<file path="src/rtl/product_accumulator.sv">
// Frame accumulator: sums COUNT unsigned products, then holds the sum and overflow flag until the sink takes them.
// Build option: define PRODUCT_ACC_SATURATE_EN to clamp the sum at 2^ACC_W-1 instead of wrapping.
module product_accumulator #(
   parameter int DATA_W = 16,
   parameter int ACC_W  = 24,
   parameter int COUNT  = 4
) (
   input  logic              clk,
   input  logic              rst,
   input  logic              in_valid,
   output logic              in_ready,
   input  logic [DATA_W-1:0] in_data,
   input  logic              flush,
   output logic              out_valid,
   input  logic              out_ready,
   output logic [ACC_W-1:0]  out_sum,
   output logic              out_overflow
);
   localparam int CNT_W = (COUNT > 1) ? $clog2(COUNT) : 1;
   localparam logic [CNT_W-1:0] LAST = CNT_W'(COUNT - 1);

   typedef enum logic {ACCUM, HOLD} state_t;

   state_t           state_reg;
   logic [ACC_W-1:0] acc_reg;
   logic [CNT_W-1:0] cnt_reg;
   logic             sticky_reg;

   logic [ACC_W:0]   sum_ext;
   logic             carry;
   logic [ACC_W-1:0] acc_next;
   logic             accept;
   logic             transfer;

   assign accept   = in_valid && in_ready;
   assign transfer = out_valid && out_ready;
   assign sum_ext  = {1'b0, acc_reg} + {{(ACC_W + 1 - DATA_W){1'b0}}, in_data};
   assign carry    = sum_ext[ACC_W];

`ifdef PRODUCT_ACC_SATURATE_EN
   // Once clamped, the accumulator stays at full scale for the rest of the frame.
   assign acc_next = (carry || sticky_reg) ? {ACC_W{1'b1}} : sum_ext[ACC_W-1:0];
`else
   assign acc_next = sum_ext[ACC_W-1:0];
`endif

   always_ff @(posedge clk or posedge rst) begin
      if (rst) begin
         state_reg    <= ACCUM;
         acc_reg      <= '0;
         cnt_reg      <= '0;
         sticky_reg   <= 1'b0;
         in_ready     <= 1'b1;
         out_valid    <= 1'b0;
         out_sum      <= '0;
         out_overflow <= 1'b0;
      end else if (flush) begin
         // Abort wins over accept and transfer; any pending result is dropped.
         state_reg  <= ACCUM;
         acc_reg    <= '0;
         cnt_reg    <= '0;
         sticky_reg <= 1'b0;
         in_ready   <= 1'b1;
         out_valid  <= 1'b0;
      end else begin
         case (state_reg)
            ACCUM: begin
               if (accept) begin
                  if (cnt_reg == LAST) begin
                     out_sum      <= acc_next;
                     out_overflow <= sticky_reg | carry;
                     state_reg    <= HOLD;
                     in_ready     <= 1'b0;
                     out_valid    <= 1'b1;
                  end else begin
                     acc_reg    <= acc_next;
                     cnt_reg    <= cnt_reg + CNT_W'(1);
                     sticky_reg <= sticky_reg | carry;
                  end
               end
            end
            HOLD: begin
               if (transfer) begin
                  acc_reg    <= '0;
                  cnt_reg    <= '0;
                  sticky_reg <= 1'b0;
                  state_reg  <= ACCUM;
                  in_ready   <= 1'b1;
                  out_valid  <= 1'b0;
               end
            end
            default: state_reg <= ACCUM;
         endcase
      end
   end
endmodule

</file>
<file path="config.mk">
export PLATFORM = ihp-sg13g2
export DESIGN_NAME = product_accumulator
export DESIGN_NICKNAME = d
export VERILOG_FILES = /design/src/rtl/product_accumulator.sv
export SDC_FILE = /design/constraint.sdc
export NUM_CORES = 1
export LEC_CHECK = 0
export BUFFER_PORTS_ARGS = -buffer_cell sg13g2_buf_2
export CORE_MARGIN = 17
export CORE_UTILIZATION = 55
export DETAILED_ROUTE_END_ITERATION = 12
export PLACE_DENSITY = 0.77
export SETUP_SLACK_MARGIN = 0.2
export SYNTH_ARGS = -nofsm -noshare
export SYNTH_HDL_FRONTEND = slang
export SYNTH_SLANG_ARGS = --single-unit
</file>
<file path="constraint.sdc">
create_clock -name clk -period 1.8 [get_ports clk]
set_input_delay 0.36 -clock clk [delete_from_list [all_inputs] [get_ports clk]]
set_output_delay 0.36 -clock clk [all_outputs]
set_load 0.03 [all_outputs]
</file>
# Word-level counts from Yosys, hierarchy flattened
# Index checks and enable logic that the tools add are counted.
# classes
reduce_logical	5
bitwise	3
muxes	29
addsub	2
n_eq_ne	5
# op_table
op	n
$mux W24	4
$pmux W24 S2	1
$add A24 B16 Y25	1
$mux W1	15
$ne A3 B3 Y1 const B	3
$mux W2	4
$pmux W1 S2	4
$reduce_and A3 Y1	2
$pmux W2 S2	1
$reduce_and A4 Y1	1
$ne A3 B2 Y1 const B	1
$add A2 B1 Y2 const B	1
$eq A2 B2 Y1 const B	1
$logic_and A1 B1 Y1	2
$not A1 Y1	2
$or A1 B1 Y1	1
# totals
in_bits	21
reg_bits	55
output_inout_bits	27

# Logic depth before layout (Yosys ltp)
# Gate-level depths: netlist of run 1.
# depth
word_depth	6
depth_mapped	12
ltp_nobuf	8

# Worst setup path before layout of run 1
# No wires, ideal clock.
# synth_timing
path_kind	input to register
startpoint	input port in_data[4]
endpoint	register acc_reg[21]
arrival_ps	1541
stages	12
slack_ps	142
required_time_ps	1683
cell_sequence	buf_8 o21ai_1 a21oi_1 nand4_1 a221oi_1 buf_2 o21ai_1 buf_4 and2_2 buf_8 nor4_2 a21o_1
# synth_between
elab_chain_cells	5
# synth_lines
element	line	rtl
from (decl)	12	input logic [DATA_W-1:0] in_data,
$add A24 B16 Y25	37	assign sum_ext = {1'b0, acc_reg} + {{(ACC_W + 1 - DATA_W){1'b0}}, in_data};
$mux W24	69	if (cnt_reg == LAST) begin
$mux W24	68	if (accept) begin
$pmux W24 S2	66	case (state_reg)
$mux W24	57	end else if (flush) begin
to (signal assigned)	76	acc_reg <= acc_next;
to (decl)	25	logic [ACC_W-1:0] acc_reg;
# Every way passes these cells. The select of a mux whose other input is x is not followed.
# A chain may end at the register's enable or synchronous reset.

# Worst setup path after layout of run 1
# layout_timing
startpoint	register acc_reg[1]
endpoint	register acc_reg[15]
# layout_between
elab_chain_cells	5
# layout_lines
element	line
$add A24 B16 Y25	37
$mux W24	69
$mux W24	68
$pmux W24 S2	66
$mux W24	57
# Every way passes these cells. The select of a mux whose other input is x is not followed.

==> impl_metrics.ini, run 1 <==
[cells_and_area]
final_util_pct = 63.0
finish.cell_count_without_fillers = 518
share_of_cells_above_drive_strength_1_pct = 18.1
antenna_cells = 0
finalNetCount = 540
post-route-cell-area_mm2 = 0.00727
area_delta_synth_final_pct = 10.2

[cts]
numClockSinks = 55
clock_tree.htree_level_count = 3
cts_hold_buffers = 0
cts.root.buffer_cell = buf_4
clkLatencyLatePin_ns = 0.24
max-clock-path-buffers = 2
tritoncts = done
path_clk_slew_ns = 0.06
numCtsBuffers = 9

[detailed_routing]
vias = 3212
wl_metal3_mm = 5.19
drt_iter0_drc = 285
route.detailed.drc = 0
drt_pre_antenna_iters = 4
wl_metal2_mm = 6.35
finalWirelength_mm = 11.9
routed-wl-metal4_um = 356
routed_via_density = 6.20
wire_per_inst_um = 23.0
antenna_left = 0

[power]
max_vdd_drop_mv = 4.88
cellLeakagePower_nw = 299
p_per_area_mw_per_mm2 = 481

[synthesis]
synth_cell_type_count = 33
synth.yosys.warnings = 1
syn_inst = 440
post_synthesis_average_cell_area_um2 = 15.0
yosysSeqAreaShare_pct = 40.8
postSynthRegisterBits = 55
synth_nets = 461
synth.cell_area_mm2 = 0.00660
synth_flop_cell = dfrbpq_1

[setup_path]
worst_r2r_path_depth = 9
crit_path_max_fanout = 4
worstSetupStartpointType = register
criticalPathCategory = reg -> reg
worst_path_most_repeated_cell = o21ai_1
worst_r2r_startpoint = acc_reg[1]
worstPathRequired_ns = 1.90
critPathCaptureType = register
critPathSlowestCell = a221oi_1
ff2ff_setup_slack_ns = 0.15
arrival_ns = 1.76
worstPathCellList = a22oi_1 -> o21ai_1 -> nand4_1 -> a221oi_1 -> buf_2 -> o21ai_1 -> a21oi_2 -> mux2_1 -> o21ai_1
regToRegEndpoint = acc_reg[15]
cpPeakStageDelay_ns = 0.27

[floorplanning]
dieHeight_um = 144
top_ports = 48
floorplan.initialDensity_pct = 57.2
die_area_mm2 = 0.0206
tapCellCount = 0
dieWidth_um = 144
placeableCoreArea_mm2 = 0.0115
std_cell_rows = 28

[place]
port_buffers = 47
post_detailed_placement_cell_area_mm2 = 0.00698
dpl.cell_count = 500
gpl.final_weighted_congestion = 0.474
place_hpwl_mm = 9.11
pre_cts_ws_ns = -0.0172

[grt]
grt_util_all_layers_pct = 8.05
grt_pass1_wl_mm = 19.1
global_route.usage.metal4_pct = 0.159
global_route.peak_usage_layer = Metal2
first_global_vias = 3149
gr-usage-metal2_pct = 20.6
gr-total-overflow = 0
grt_antenna_before_repair = 0
grt_max_degree = 9
metal3_usage_pct = 12.4

[min_path]
worst_hold_check_path_type = in -> reg
hp-start = flush
holdPathStages = 2
hold_critical_path_endpoint = cnt_reg[1]

[run]
total_of_max_cap_violations = 0

[timing]
final-max-slew-violation-count = 0
rsz0062_at_grt = true
final_period_minus_worst_setup_slack_ns = 1.65
finalCritPeriodShare_pct = 91.8
clock.fmax_mhz = 605
finalSetupViolations = 0
worstMarginPinSlew_ns = 0.332
finClkSkew_ns = 0.00859
slew-limit-headroom_pct = 86.8
finalWorstSetupSlack_ns = 0.147
fanout_violations = 0
hold_violations = 0

[outcome]
run_status = complete, no violations
-- timing repair --
action	CTS	global route
pin swaps	4	19
setup endpoints to repair	21	27
hold endpoints to repair	0	0
resized for setup	5	14
setup buffers	2	6
-- stage by stage --
step	hold WS (ns)	setup TNS, ns	power, mW
2_1_floorplan	0.268	0	2.82
3_3_place_gp	0.270	0	3.04
3_5_place_dp	0.276	-0.0224	3.07
4_1_cts	0.232	0	3.52
5_1_grt	0.222	0	3.68
6_report	0.246	0	3.49
-- worst max-delay path: cells and delay by family, from the launching register on --
family                 cells  cell delay, ns
AOI/OAI and AO/OA          6            0.77
muxes                      1            0.20
buffers and inverters      1            0.15
DFF                        1            0.21
and+or+nand+nor            1            0.19
-- worst max-delay path by stage --
| stage | cells after the start | slack [ns] | from | endpoint |
|---|---|---|---|---|
| 2_1_floorplan | 11 | 0.17 | in_data[0] | acc_reg[19] |
| 3_3_place_gp | 10 | 0.01 | in_data[1] | acc_reg[16] |
| 3_5_place_dp | 10 | -0.02 | in_data[1] | acc_reg[15] |
| 4_1_cts | 9 | 0.21 | acc_reg[1] | acc_reg[15] |
| 5_1_grt | 9 | 0.07 | acc_reg[1] | out_sum[15] |
| 6_report | 9 | 0.15 | acc_reg[1] | acc_reg[15] |
-- cell usage in the layout (no fill, tap or decap), drive strengths merged --
| cell | count |
|---|---|
| a21o | 20 |
| a21oi | 29 |
| a221oi | 3 |
| a22oi | 3 |
| and2 | 15 |
| and3 | 3 |
| and4 | 1 |
| buf | 117 |
| dfrbpq | 55 |
| inv | 16 |
| mux2 | 6 |
| nand2 | 56 |
| nand2b | 5 |
| nand3 | 16 |
| nand3b | 3 |
| nand4 | 12 |
| nor2 | 23 |
| nor2b | 5 |
| nor3 | 9 |
| nor4 | 8 |
| o21ai | 59 |
| or2 | 12 |
| or3 | 4 |
| xnor2 | 29 |
| xor2 | 9 |
-- logic make-up after synthesis --
kind of cell,count (synthesis),synth area share [%]
simple gates,172,23.7
compound gates,114,17.3
flops,55,40.8
buf+inv,55,8.11
xor+xnor,38,8.36
mux,6,1.65
-- Yosys cell counts, types with 4 or more instances --
cell | instances | share of area, %
buf_2 | 7 | 0.96
or2_1 | 11 | 1.5
nand2_1 | 53 | 5.8
and2_1 | 14 | 1.9
buf_4 | 5 | 1.1
buf_8 | 7 | 2.5
inv_1 | 15 | 1.2
a21oi_1 | 26 | 3.6
nand4_1 | 12 | 2.0
nand3_1 | 16 | 2.2
mux2_1 | 6 | 1.6
nor4_2 | 5 | 1.6
dfrbpq_1 | 55 | 41
buf_1 | 21 | 2.3
o21ai_1 | 59 | 8.1
nor3_1 | 9 | 1.2
nor2_1 | 23 | 2.5
or3_1 | 4 | 0.77
xnor2_1 | 29 | 6.4
nor2b_1 | 5 | 0.69
xor2_1 | 9 | 2.0
a21o_1 | 20 | 3.8
nand2b_1 | 5 | 0.69
-- routing by layer --
metal	share of wire [%]	up-vias
Metal1	-	1696
Metal2	53	1444
Metal3	44	72
Metal4	3.0	0
Metal5	0	-
-- where the power goes --
group          switching (mW)  internal [mW]
combinational           0.557          0.378
sequential              0.119           1.99
clock                   0.262          0.186
-- area by class of cell --
| cell class | instances | area (um^2) |
|---|---|---|
| fill | 619 | 4260 |
| sequential | 55 | 2700 |
| inverter | 15 | 81.6 |
| timing repair buffer | 108 | 942 |
| multi-input combinational | 330 | 3410 |
| clock buffer | 9 | 131 |
| clock inverter | 1 | 5.44 |
No activity file was read; power rests on OpenSTA's default activity.
==> run 2, diff against run 1 <==
==> constraint.sdc (replaced) <==
create_clock -name clk -period 1.8 [get_ports clk]
set_input_delay 0.09 -clock clk [delete_from_list [all_inputs] [get_ports clk]]
set_output_delay 0.09 -clock clk [all_outputs]
set_load 0.03 [all_outputs]
==> run 2 against run 1 <==
  * Utilization hardly changed
  * Clock skew about the same
  * Maximum frequency rose by 1.8%
  * Critical path depth up 1
  * Register-to-register slack better by 0.03 ns
  * Via count is 1.8% higher
  * Final area about the same
  * Die area did not move
  * Worst setup slack better by 0.030 ns
  * First-iteration DRC count shrank 23%
  * Final cell count fell by 0.39%
  * Critical endpoint is now out_sum[14]
  * Largest power group unchanged
==> impl_metrics.ini, run 2 (same netlist as run 1, synthesis figures left out) <==
[grt]
first_global_vias = 3191
gr-usage-metal2_pct = 20.9
grt_max_degree = 9
grt_pass1_wl_mm = 19.1
grt_antenna_before_repair = 0
gr-total-overflow = 0
grt_util_all_layers_pct = 8.04
global_route.peak_usage_layer = Metal2
global_route.usage.metal4_pct = 0.363
metal3_usage_pct = 11.9

[detailed_routing]
wl_metal2_mm = 6.20
drt_pre_antenna_iters = 4
vias = 3270
drt_iter0_drc = 219
finalWirelength_mm = 11.9
antenna_left = 0
routed-wl-metal4_um = 731
wire_per_inst_um = 23.1
wl_metal3_mm = 4.95
routed_via_density = 6.34
route.detailed.drc = 0

[cells_and_area]
post-route-cell-area_mm2 = 0.00727
final_util_pct = 63.1
finalNetCount = 538
antenna_cells = 0
share_of_cells_above_drive_strength_1_pct = 18.2
area_delta_synth_final_pct = 10.2
layout_commonest_cell = o21ai_1
mostFrequentLayoutCells = o21ai_1 (59), dfrbpq_1 (52), buf_2 (52), nand2_1 (51), buf_1 (48)
fillers = 605
multi_input_area_mm2 = 0.00343
regArea_mm2 = 0.00270

[setup_path]
critPathCaptureType = register
critPathSlowestCell = a221oi_1
crit_path_max_fanout = 4
worstPathRequired_ns = 1.92
regToRegEndpoint = out_sum[14]
arrival_ns = 1.74
worst-path-stages = 10
criticalPathCategory = reg -> reg
worstPathCellList = a22oi_1 -> o21ai_1 -> nand4_1 -> a221oi_1 -> buf_2 -> o21ai_1 -> a21oi_2 -> buf_1 -> xnor2_1 -> mux2_1
worst_path_most_repeated_cell = o21ai_1
ff2ff_setup_slack_ns = 0.18
crit_end = out_sum[14]
worst_r2r_startpoint = acc_reg[0]
timing.critical_path.buf_inv = 2
cp-startpoint = acc_reg[0]
path_delay_family = compound AO/OA/AOI/OAI gates
worst_r2r_path_depth = 10
worstSetupStartpointType = register
cpPeakStageDelay_ns = 0.24

[timing]
rsz0062_at_grt = true
slew-limit-headroom_pct = 88.1
final_period_minus_worst_setup_slack_ns = 1.62
fanout_violations = 0
clock.fmax_mhz = 616
worstMarginPinSlew_ns = 0.299
hold_violations = 0
totalNegativeSetupSlack_ns = 0
finClkSkew_ns = 0.00844
finalCritPeriodShare_pct = 90.2
finalSetupViolations = 0
final-max-slew-violation-count = 0

[run]
total_of_max_cap_violations = 0

[cts]
numClockSinks = 55
numCtsBuffers = 9
cts.root.buffer_cell = buf_4
clkLatencyLatePin_ns = 0.24
max-clock-path-buffers = 2
path_clk_slew_ns = 0.05
clock_tree.htree_level_count = 3
tritoncts = done

[floorplanning]
tapCellCount = 0
top_ports = 48
die_area_mm2 = 0.0206
floorplan.initialDensity_pct = 57.2
placeableCoreArea_mm2 = 0.0115
std_cell_rows = 28
dieWidth_um = 144
dieHeight_um = 144

[power]
power_internal_mw = 2.56
max_vdd_drop_mv = 5.88
sw_share_pct = 27.1
p_per_area_mw_per_mm2 = 483
power.combinational.fraction_pct = 27.2
cellLeakagePower_nw = 303
power_switching_uw = 951
clock_power_share_pct = 12.6
seq_power_share_pct = 60.2

[place]
post_detailed_placement_cell_area_mm2 = 0.00689
port_buffers = 47
place_hpwl_mm = 8.91
gpl.final_weighted_congestion = 0.473

[outcome]
run_status = complete, no violations

[min_path]
holdPathStages = 3
worst_hold_check_path_type = in -> reg
==> run 2: repair_timing <==
action	in CTS	in global routing
endpoints found under the hold margin	1	0
cloned	0	0
gates resized for setup	7	20
pin swaps	6	25
hold buffers	1	0
setup buffers	5	10
endpoints found under the setup margin	26	33
==> run 2: worst min-delay path by stage <==
stage | slack (ns) | startpoint | endpoint
floorplan | 0.14 | flush | cnt_reg[1]
detailed placement | 0.23 | flush | cnt_reg[1]
global placement | 0.22 | flush | cnt_reg[1]
finish | 0.08 | in_data[0] | acc_reg[0]
global route | 0.07 | in_data[0] | acc_reg[0]
CTS | 0.06 | in_data[0] | acc_reg[0]
==> run 2: routing by layer <==
| layer | share of wire [%] | up-vias |
|---|---|---|
| Metal2 | 52 | 1475 |
| Metal1 | - | 1693 |
| Metal4 | 6.1 | 4 |
| Metal5 | 0.46 | - |
| Metal3 | 41 | 98 |
==> run 2: metrics by stage <==
stage / std cells / power [mW] / hold slack (ns) / setup WS [ns]
floorplan: 440 / 2.81 / 0.143 / 0.303
global placement: 490 / 3.02 / 0.225 / 0.137
detailed placement: 490 / 3.05 / 0.230 / 0.0503
CTS: 506 / 3.50 / 0.0612 / 0.195
global route: 516 / 3.69 / 0.0709 / 0.0613
finish: 516 / 3.51 / 0.0773 / 0.177
==> run 2: area by class of cell <==
class                   instances  share of cell area [%]
multi-input cells             330                    47.1
inverters                      15                    1.12
flip-flops and latches         55                    37.1
clock buffers                   9                    1.80
repair buffers                106                    12.7
clock inverters                 1                  0.0748
==> run 2: power groups by stage <==
stage               registers [mW]  clock network [mW]  logic [mW]
CTS                           2.12               0.460       0.926
global placement              2.13                   0       0.892
global route                  2.14               0.500        1.05
finish                        2.12               0.442       0.955
floorplan                     2.24                   0       0.571
detailed placement            2.14                   0       0.914
==> run 2: worst reg2reg max path: cells and delay by family (launching register included) <==
family | cells | stage delay, ns
multiplexers | 1 | 0.11
AO/OA/AOI/OAI | 5 | 0.68
flip-flops | 1 | 0.21
XOR/XNOR | 1 | 0.09
buffers and inverters | 2 | 0.25
AND/OR/NAND/NOR | 1 | 0.16
==> run 3, diff against run 2 <==
--- a/config.mk
+++ b/config.mk
@@ -9,7 +9,7 @@
 export CORE_MARGIN = 17
 export CORE_UTILIZATION = 55
 export DETAILED_ROUTE_END_ITERATION = 12
-export PLACE_DENSITY = 0.77
+export PLACE_DENSITY = 0.76
 export SETUP_SLACK_MARGIN = 0.2
 export SYNTH_ARGS = -nofsm -noshare
 export SYNTH_HDL_FRONTEND = slang
==> run 3 against run 2 <==
  * Non-clock buffer count up 2
  * Clock skew shrank 0.0036 ns
  * Critical path depth is the same
  * Global-route usage decreased by 0.32 points
  * Highest routed layer is now Metal4
  * Sequential share of layout area rose by 0.21 points
  * Register-to-register slack better by 0.05 ns
  * Wire length is 2.0% lower
  * Count of clock-buffer cells in the layout is the same
  * Via count decreased by 2.1%
  * Die area unchanged
==> impl_metrics.ini, run 3 (same netlist as run 1, synthesis figures left out) <==
[outcome]
run_status = complete, no violations

[timing]
worstMarginPinSlew_ns = 0.229
rsz0062_at_grt = true
clock.fmax_mhz = 635
finalCritPeriodShare_pct = 87.4
finalWorstSetupSlack_ns = 0.226
finClkSkew_ns = 0.00484
finalSetupViolations = 0
fanout_violations = 0
totalNegativeSetupSlack_ns = 0
slew-limit-headroom_pct = 90.8
final_period_minus_worst_setup_slack_ns = 1.57
hold_violations = 0
final-max-slew-violation-count = 0

[cells_and_area]
area_delta_synth_final_pct = 9.68
fillers = 619
antenna_cells = 0
mostFrequentLayoutCells = o21ai_1 (59), buf_1 (55), nand2_1 (53), dfrbpq_1 (51), buf_2 (50)
finalNetCount = 540
share_of_cells_above_drive_strength_1_pct = 16.6
layout_commonest_cell = o21ai_1
final_util_pct = 62.8

[cts]
numClockSinks = 55
clock_tree.htree_level_count = 3
clkLatencyLatePin_ns = 0.23
tritoncts = done
max-clock-path-buffers = 2
cts.root.buffer_cell = buf_4
numCtsBuffers = 9
path_clk_slew_ns = 0.05

[floorplanning]
top_ports = 48
tapCellCount = 0
floorplan.initialDensity_pct = 57.2
std_cell_rows = 28
placeableCoreArea_mm2 = 0.0115
die_area_mm2 = 0.0206
dieWidth_um = 144
dieHeight_um = 144

[setup_path]
worstPathRequired_ns = 1.91
criticalPathCategory = reg -> reg
worst_r2r_path_depth = 10
regToRegEndpoint = acc_reg[20]
worstPathCellList = a22oi_1 -> o21ai_1 -> nand4_1 -> a221oi_1 -> o21ai_1 -> buf_2 -> buf_1 -> a21oi_2 -> o21ai_1 -> a21o_1
worst_r2r_startpoint = acc_reg[0]
crit_path_max_fanout = 6
worstSetupStartpointType = register
worst_path_most_repeated_cell = o21ai_1
critPathSlowestCell = a221oi_1
arrival_ns = 1.69
critPathCaptureType = register
cpPeakStageDelay_ns = 0.24
ff2ff_setup_slack_ns = 0.23

[power]
max_vdd_drop_mv = 7.28
p_per_area_mw_per_mm2 = 482
power.combinational.fraction_pct = 26.8
seq_power_share_pct = 60.6
cellLeakagePower_nw = 301
power_internal_mw = 2.55
sw_share_pct = 26.7
power_switching_uw = 932
clock_power_share_pct = 12.7

[detailed_routing]
finalWirelength_mm = 11.7
drt_iter0_drc = 262
vias = 3202
routed_via_density = 6.18
antenna_left = 0
drt_pre_antenna_iters = 4
route.detailed.drc = 0
wire_per_inst_um = 22.6

[min_path]
hp-start = in_data[0]
worst_hold_check_path_type = in -> reg
holdPathStages = 3
hold_critical_path_endpoint = acc_reg[0]

[grt]
gr-total-overflow = 0
first_global_vias = 3203
grt_pass1_wl_mm = 18.5
grt_util_all_layers_pct = 7.72
grt_max_degree = 9
grt_antenna_before_repair = 0

[place]
pre_cts_ws_ns = 0.127
port_buffers = 47
place_hpwl_mm = 8.92
gpl.final_weighted_congestion = 0.482

[run]
total_of_max_cap_violations = 0
-- run 3: cell count changes in the layout (fill, tap and decap cells not counted), sizes merged --
cell and delta:
buf +2
-- run 3: what timing repair did --
item                                    4_1_cts  5_1_grt
pin swaps                                     4       15
hold buffers                                  1        0
endpoints found under the hold margin         1        0
setup buffers                                 0       18
endpoints found under the setup margin       17       25
resized for setup                             7        9
-- run 3: through the flow --
stage	area, um^2	cells	hold slack [ns]	total power, mW
CTS	7050	500	0.0600	3.50
floorplan	6600	440	0.143	2.81
global placement	6880	489	0.225	3.02
finish	7240	518	0.0749	3.49
global route	7240	518	0.0638	3.66
detailed placement	6880	489	0.233	3.05
-- run 3: how the worst max path moves through the flow --
stage,from,to,slack (ns),cells past startpoint
2_1_floorplan,acc_reg[0],acc_reg[21],0.30,11
3_3_place_gp,acc_reg[0],out_sum[23],0.17,9
3_5_place_dp,acc_reg[0],out_sum[23],0.13,9
4_1_cts,acc_reg[0],out_sum[23],0.20,9
5_1_grt,acc_reg[0],acc_reg[15],0.09,9
6_report,acc_reg[0],acc_reg[20],0.23,10
-- run 3: layout make-up --
class / count / area [um^2] / share of cell area (%)
multi-input cells: 330 / 3410 / 47.1
flip-flops and latches: 55 / 2700 / 37.3
clock buffers: 9 / 131 / 1.80
clock inverters: 1 / 5.44 / 0.0752
inverters: 15 / 81.6 / 1.13
repair buffers: 108 / 907 / 12.5
-- run 3: worst max-delay path, delay by kind of cell (launching register included) --
family,cells,cell delay (ns)
buffers and inverters,2,0.22
flip-flops,1,0.21
AND/OR/NAND/NOR,1,0.15
AO/OA/AOI/OAI,7,0.89
-- run 3: layer usage --
metal / global-route usage (%) / vias up / wire length (um)
Metal5: 0 / - / 0
Metal3: 12.1 / 84 / 5050
Metal4: 0.114 / 0 / 531
Metal2: 19.5 / 1427 / 6110
Metal1: - / 1691 / -
-- run 3: power by group through the flow --
stage	Combinational [mW]	Sequential [mW]	Clock, mW
global placement	0.891	2.13	0
floorplan	0.571	2.24	0
global route	1.03	2.14	0.500
finish	0.933	2.11	0.442
CTS	0.923	2.11	0.462
detailed placement	0.915	2.13	0
